$ cat src/rtl/wb_pkg.sv
// Shared types and constants for the register-file write-back port arbiter.
package wb_pkg;

  localparam int AW = 5;
  localparam int DW = 32;

  typedef enum logic {
    ARB_NORMAL = 1'b0,
    ARB_FORCE  = 1'b1
  } arb_state_e;

  localparam logic [AW-1:0] R0_ADDR = '0;

  function automatic logic is_r0(input logic [AW-1:0] addr);
    return addr == R0_ADDR;
  endfunction

endpackage

$ cat src/rtl/wb_wait_counter.sv
// Saturating count of cycles an MDU request has lost arbitration; clear has priority over increment.
// o_reach_on_inc flags that one more lost cycle brings the count to MAX_WAIT.
module wb_wait_counter #(
  parameter int MAX_WAIT = 4
) (
  input  logic clk,
  input  logic reset_n,
  input  logic i_clr,
  input  logic i_inc,
  output logic o_reach_on_inc
);

  localparam int CW = 4;

  logic [CW-1:0] r_cnt;

  always_ff @(posedge clk or negedge reset_n) begin
    if (!reset_n) begin
      r_cnt <= '0;
    end else if (i_clr) begin
      r_cnt <= '0;
    end else if (i_inc && (r_cnt != {CW{1'b1}})) begin
      r_cnt <= r_cnt + CW'(1);
    end
  end

  assign o_reach_on_inc = (r_cnt == CW'(MAX_WAIT - 1));

endmodule

$ cat src/rtl/wb_port_arbiter.sv
// Arbitrates the register-file write port between the WB stage and the MDU; rf_* registered, 1-cycle latency.
// Losing WB sees pipe_stall, losing MDU sees no mdu_ack; WB_CONFLICT_CNT_EN adds a saturating overlap counter.
module wb_port_arbiter #(
  parameter int MAX_WAIT = 4,
  parameter int AW       = wb_pkg::AW,
  parameter int DW       = wb_pkg::DW
) (
  input  logic          clk,
  input  logic          reset_n,
  input  logic          pipe_wr_en,
  input  logic [AW-1:0] pipe_wr_addr,
  input  logic [DW-1:0] pipe_wr_data,
  output logic          pipe_stall,
  input  logic          mdu_req,
  input  logic [AW-1:0] mdu_addr,
  input  logic [DW-1:0] mdu_data,
  output logic          mdu_ack,
  output logic          rf_we,
  output logic [AW-1:0] rf_waddr,
  output logic [DW-1:0] rf_wdata,
  output logic          arb_state
`ifdef WB_CONFLICT_CNT_EN
  ,
  output logic [15:0]   conflict_cnt
`endif
);

  import wb_pkg::*;

  arb_state_e    r_state;
  arb_state_e    w_state_nxt;
  logic          w_grant_pipe;
  logic          w_grant_mdu;
  logic          w_stall;
  logic          w_mdu_lost;
  logic          w_cnt_clr;
  logic          w_reach_on_inc;
  logic          w_grant_any;
  logic [AW-1:0] w_sel_addr;
  logic [DW-1:0] w_sel_data;
  logic          w_sel_r0;
  logic [AW-1:0] r_waddr;
  logic [DW-1:0] r_wdata;
  logic          r_we;

  always_ff @(posedge clk or negedge reset_n) begin
    if (!reset_n) begin
      r_state <= ARB_NORMAL;
    end else begin
      r_state <= w_state_nxt;
    end
  end

  // Everything is gated by reset_n so the combinational handshakes read 0 while in reset.
  always_comb begin
    w_grant_pipe = 1'b0;
    w_grant_mdu  = 1'b0;
    w_stall      = 1'b0;
    w_mdu_lost   = 1'b0;
    w_state_nxt  = ARB_NORMAL;
    if (reset_n) begin
      if (r_state == ARB_FORCE) begin
        w_grant_mdu = mdu_req;
        w_stall     = pipe_wr_en;
      end else begin
        unique case ({pipe_wr_en, mdu_req})
          2'b10: w_grant_pipe = 1'b1;
          2'b01: w_grant_mdu  = 1'b1;
          2'b11: begin
            if (pipe_wr_addr == mdu_addr) begin
              // MDU op is older; writing it first keeps same-register order intact.
              w_grant_mdu = 1'b1;
              w_stall     = 1'b1;
            end else begin
              w_grant_pipe = 1'b1;
              w_mdu_lost   = 1'b1;
              if (w_reach_on_inc) begin
                w_state_nxt = ARB_FORCE;
              end
            end
          end
          default: ;
        endcase
      end
    end
  end

  assign w_cnt_clr = w_grant_mdu || !mdu_req || (r_state == ARB_FORCE);

  wb_wait_counter #(
    .MAX_WAIT (MAX_WAIT)
  ) u_wait_cnt (
    .clk            (clk),
    .reset_n        (reset_n),
    .i_clr          (w_cnt_clr),
    .i_inc          (w_mdu_lost),
    .o_reach_on_inc (w_reach_on_inc)
  );

  assign w_grant_any = w_grant_pipe || w_grant_mdu;
  assign w_sel_addr  = w_grant_mdu ? mdu_addr : pipe_wr_addr;
  assign w_sel_data  = w_grant_mdu ? mdu_data : pipe_wr_data;
  assign w_sel_r0    = (w_sel_addr == AW'(R0_ADDR));

  always_ff @(posedge clk or negedge reset_n) begin
    if (!reset_n) begin
      r_we    <= 1'b0;
      r_waddr <= '0;
      r_wdata <= '0;
    end else begin
      r_we <= w_grant_any && !w_sel_r0;
      if (w_grant_any) begin
        r_waddr <= w_sel_addr;
        r_wdata <= w_sel_data;
      end
    end
  end

  assign pipe_stall = w_stall;
  assign mdu_ack    = w_grant_mdu;
  assign rf_we      = r_we;
  assign rf_waddr   = r_waddr;
  assign rf_wdata   = r_wdata;
  assign arb_state  = r_state;

`ifdef WB_CONFLICT_CNT_EN
  logic [15:0] r_conflict_cnt;

  always_ff @(posedge clk or negedge reset_n) begin
    if (!reset_n) begin
      r_conflict_cnt <= '0;
    end else if (pipe_wr_en && mdu_req && (r_conflict_cnt != 16'hFFFF)) begin
      r_conflict_cnt <= r_conflict_cnt + 16'd1;
    end
  end

  assign conflict_cnt = r_conflict_cnt;
`endif

endmodule

$ cat config.mk
export PLATFORM = asap7
export DESIGN_NAME = wb_port_arbiter
export DESIGN_NICKNAME = d
export VERILOG_FILES = /design/src/rtl/wb_pkg.sv /design/src/rtl/wb_wait_counter.sv /design/src/rtl/wb_port_arbiter.sv
export SDC_FILE = /design/constraint.sdc
export NUM_CORES = 1
export LEC_CHECK = 0
export BUFFER_PORTS_ARGS = -buffer_cell BUFx2_ASAP7_75t_R
export CAP_MARGIN = 20
export CORE_ASPECT_RATIO = 0.5
export CORE_MARGIN = 0.75
export CORE_UTILIZATION = 45
export CORNER = TC
export CTS_BUF_LIST = BUFx16f_ASAP7_75t_R
export DETAILED_ROUTE_END_ITERATION = 10
export GPL_ROUTABILITY_DRIVEN = 0
export PLACE_DENSITY = 0.76
export SLEW_MARGIN = 25
export SYNTH_ARGS = -nofsm -noshare
export SYNTH_HDL_FRONTEND = slang
export SYNTH_SLANG_ARGS = --single-unit
export TNS_END_PERCENT = 50
$ cat constraint.sdc
# times in ps, capacitances in fF
create_clock -name clk -period 368 [get_ports clk]
set_input_delay 36.8 -clock clk [delete_from_list [all_inputs] [get_ports clk]]
set_output_delay 36.8 -clock clk [all_outputs]
set_load 2 [all_outputs]
==> metrics.cfg <==
[worst_setup_path]
crit_type=register to register
startpoint_type=register
r2r_setup_slack_ps=71
required_ps=388
r2r_start=arb_state$_DFF_PN0_
r2r_cells=4
critPathMaxFanout=32
arrival_ps=317
r2r-end=rf_wdata[5]$_DFFE_PN0P_
cp-end-kind=register

[drt]
post_drt_via_cell_ratio=6.650
vias=2886
postRouteAntennaNets=0
post-route-drc-count=0
first_pass_iters=4
wirelength_um=792
drt_iter0_markers=132
detail_route.wl_per_cell_um=1.825

[logic_synthesis]
synth_xor_area_share_pct=0.9422
synthDominantCellAreaShare_pct=47.88
syn_area_per_cell_um2=0.1500
async_reset_ff_share_pct=100.0
yosys_warnings=1
yosys.area_share.simple_pct=14.95
yosysMostFrequentCell=INVx1
yosysSeqAreaShare_pct=47.88
synth_ff_type=DFFASRHQNx1
yosysUniqueCellTypes=27
synth_common_cells=48 x INVx1, 43 x DFFASRHQNx1, 35 x AND2x2
yosys-top-cells-area=DFFASRHQNx1 48%, AO221x1 14%, AND2x2 9.0%, INVx1 6.2%, OAI21x1 3.1%
yosys.area.top_type=DFFASRHQNx1
synthesis.area_um2=34.04
synth_comb_area_leader=compound AO/OA/AOI/OAI gates
postSynthCellCount=227
synth_seq_cells=43
synthAdderAreaFrac_pct=0
synth-compound-area-share_pct=27.41

[global_route]
grt_pass1_wl_um=1242
grtUsageTotal_pct=9.108
grt_max_degree=39
grt-ovfl-total=0
grt_pass1_vias=2942

[timing]
clock_skew_ps=1.681
setup_ws_ps=71.18
setup_violations=0
slew_headroom_pct=61.44
fmax_ghz=3.369
hold_violations=0
worst_pin_slew_ps=123.4
fin_crit_ps=296.8
maxSlewViolCount=0
rsz0062_at_grt=no
final.setup.tns_ps=0
post-route-period-util_pct=80.66

[cts]
cts_root_buf=BUFx16f
cts_tree=built
clkSinkCount=43
clockBufferDepth=2
post-cts-setup-buffers=0
cts_resized=0
clk_latency_ps=39
holdBufCountCts=1
cts_buffers=5
ctsHtreeMaxLevel=2
path_clk_slew_ps=10

[layout]
final_area_um2=47.08
drive_above_1_share_pct=46.92
stdcell_count=434
area_growth_pct=38.29
layout.nets=467
diodes=0
fillers=422

[status]
outcome=finished clean

[placed_design]
post_dp_cell_area_um2=45.26
io_buffers=118
dp_cells=425
hpwl_um=634.8
place_ws_ps=51.68

[die]
fp.dieW_um=13.80
start_util_pct=46.76
pin_count=119
rows=22
dieArea_um2=105.6
fp.coreArea_um2=72.81
die_h_um=7.650

[job]
maxCapViolations=0

[pwr]
cellPowerDensity_mw_per_mm2=8518
vdd_drop_max_v=0.004700
power.leakage_nw=30.73

[hold_path]
hp-class=input pin to async pin

final cells by class:
| class | count | area, um^2 | share of cell area, % |
|---|---|---|---|
| clock buffer | 5 | 1.604 | 3.407 |
| tap | 44 | 1.283 | 2.725 |
| sequential | 43 | 16.30 | 34.62 |
| multi-input combinational | 125 | 14.74 | 31.31 |
| inverter | 48 | 2.100 | 4.460 |
| clock inverter | 3 | 0.1458 | 0.3097 |
| tie | 43 | 1.881 | 3.995 |
| timing repair buffer | 123 | 9.025 | 19.17 |
worst max-delay path, stage by stage, from the launching register on:
cell	delay, ps
DFFASRHQNx1	65
AND2x6	32
OA31x2	50
OA21x2	72
AO221x1	46
routing by layer:
metal / part of all wire, % / vias to the layer above / routed length (um) / track usage, %
M1: - / 1072 / - / -
M2: 33 / 1509 / 260 / 16.98
M3: 51 / 212 / 405 / 20.52
M4: 7.8 / 93 / 62 / 2.649
M5: 8.1 / 0 / 64 / 4.306
M6: 0 / 0 / 0 / 0
M7: 0 / - / 0 / 0
registers in the layout (all words and copies together) (netlist names):
name,cells
u_wait_cnt.r_cnt,4
rf_we,1
rf_wdata,32
rf_waddr,5
arb_state,1
power by group:
| part | switching, W | internal (W) | total [W] |
|---|---|---|---|
| registers | 0.00000660 | 0.000132 | 0.000139 |
| logic | 0.0000572 | 0.0000572 | 0.000114 |
| clock network | 0.0000522 | 0.0000954 | 0.000148 |
| total | 0.000116 | 0.000285 | 0.000401 |
placed cells by master (no fill, tap or decap), types with 3 or more instances in the layout:
master / synthesis / final
AND2x2: 35 / 35
AO221x1: 32 / 32
AOI22x1: 5 / 5
BUFx16f: 0 / 5
BUFx2: 5 / 119
BUFx3: 4 / 4
DFFASRHQNx1: 43 / 43
INVx1: 48 / 50
NAND2x1: 7 / 7
OA211x2: 4 / 4
OA21x2: 7 / 7
OAI21x1: 9 / 9
OR3x1: 3 / 3
OR4x1: 3 / 3
TIEHIx1: 1 / 43
how the worst max path moves through the flow:
stage	startpoint	to	slack (ps)	cells past startpoint
final	arb_state$_DFF_PN0_	rf_wdata[5]$_DFFE_PN0P_	71	4
after global routing	arb_state$_DFF_PN0_	rf_wdata[8]$_DFFE_PN0P_	65	4
after CTS	arb_state$_DFF_PN0_	rf_wdata[8]$_DFFE_PN0P_	76	4
after detailed placement	mdu_addr[0]	rf_wdata[8]$_DFFE_PN0P_	52	6
after global placement	mdu_addr[0]	rf_wdata[4]$_DFFE_PN0P_	59	6
after floorplan	mdu_addr[0]	rf_wdata[10]$_DFFE_PN0P_	129	6
logic make-up after synthesis:
group,Yosys count
AOI/OAI and AO/OA,67
xor gates and xnor gates,2
buffers and inverters,58
DFF,43
other,1
and+or+nand+nor,56
per-stage QoR:
| stage | hold slack (ps) | power, W | utilization [%] |
|---|---|---|---|
| after global placement | 39.40 | 0.0002532 | 62.15 |
| after floorplan | 15.64 | 0.0002109 | - |
| after CTS | 13.86 | 0.0004023 | 64.66 |
| after global routing | 13.60 | 0.0004124 | 64.66 |
| final | 14.14 | 0.0004010 | 64.66 |
| after detailed placement | 39.53 | 0.0002551 | 62.15 |
No activity file was read; power rests on OpenSTA's default activity.
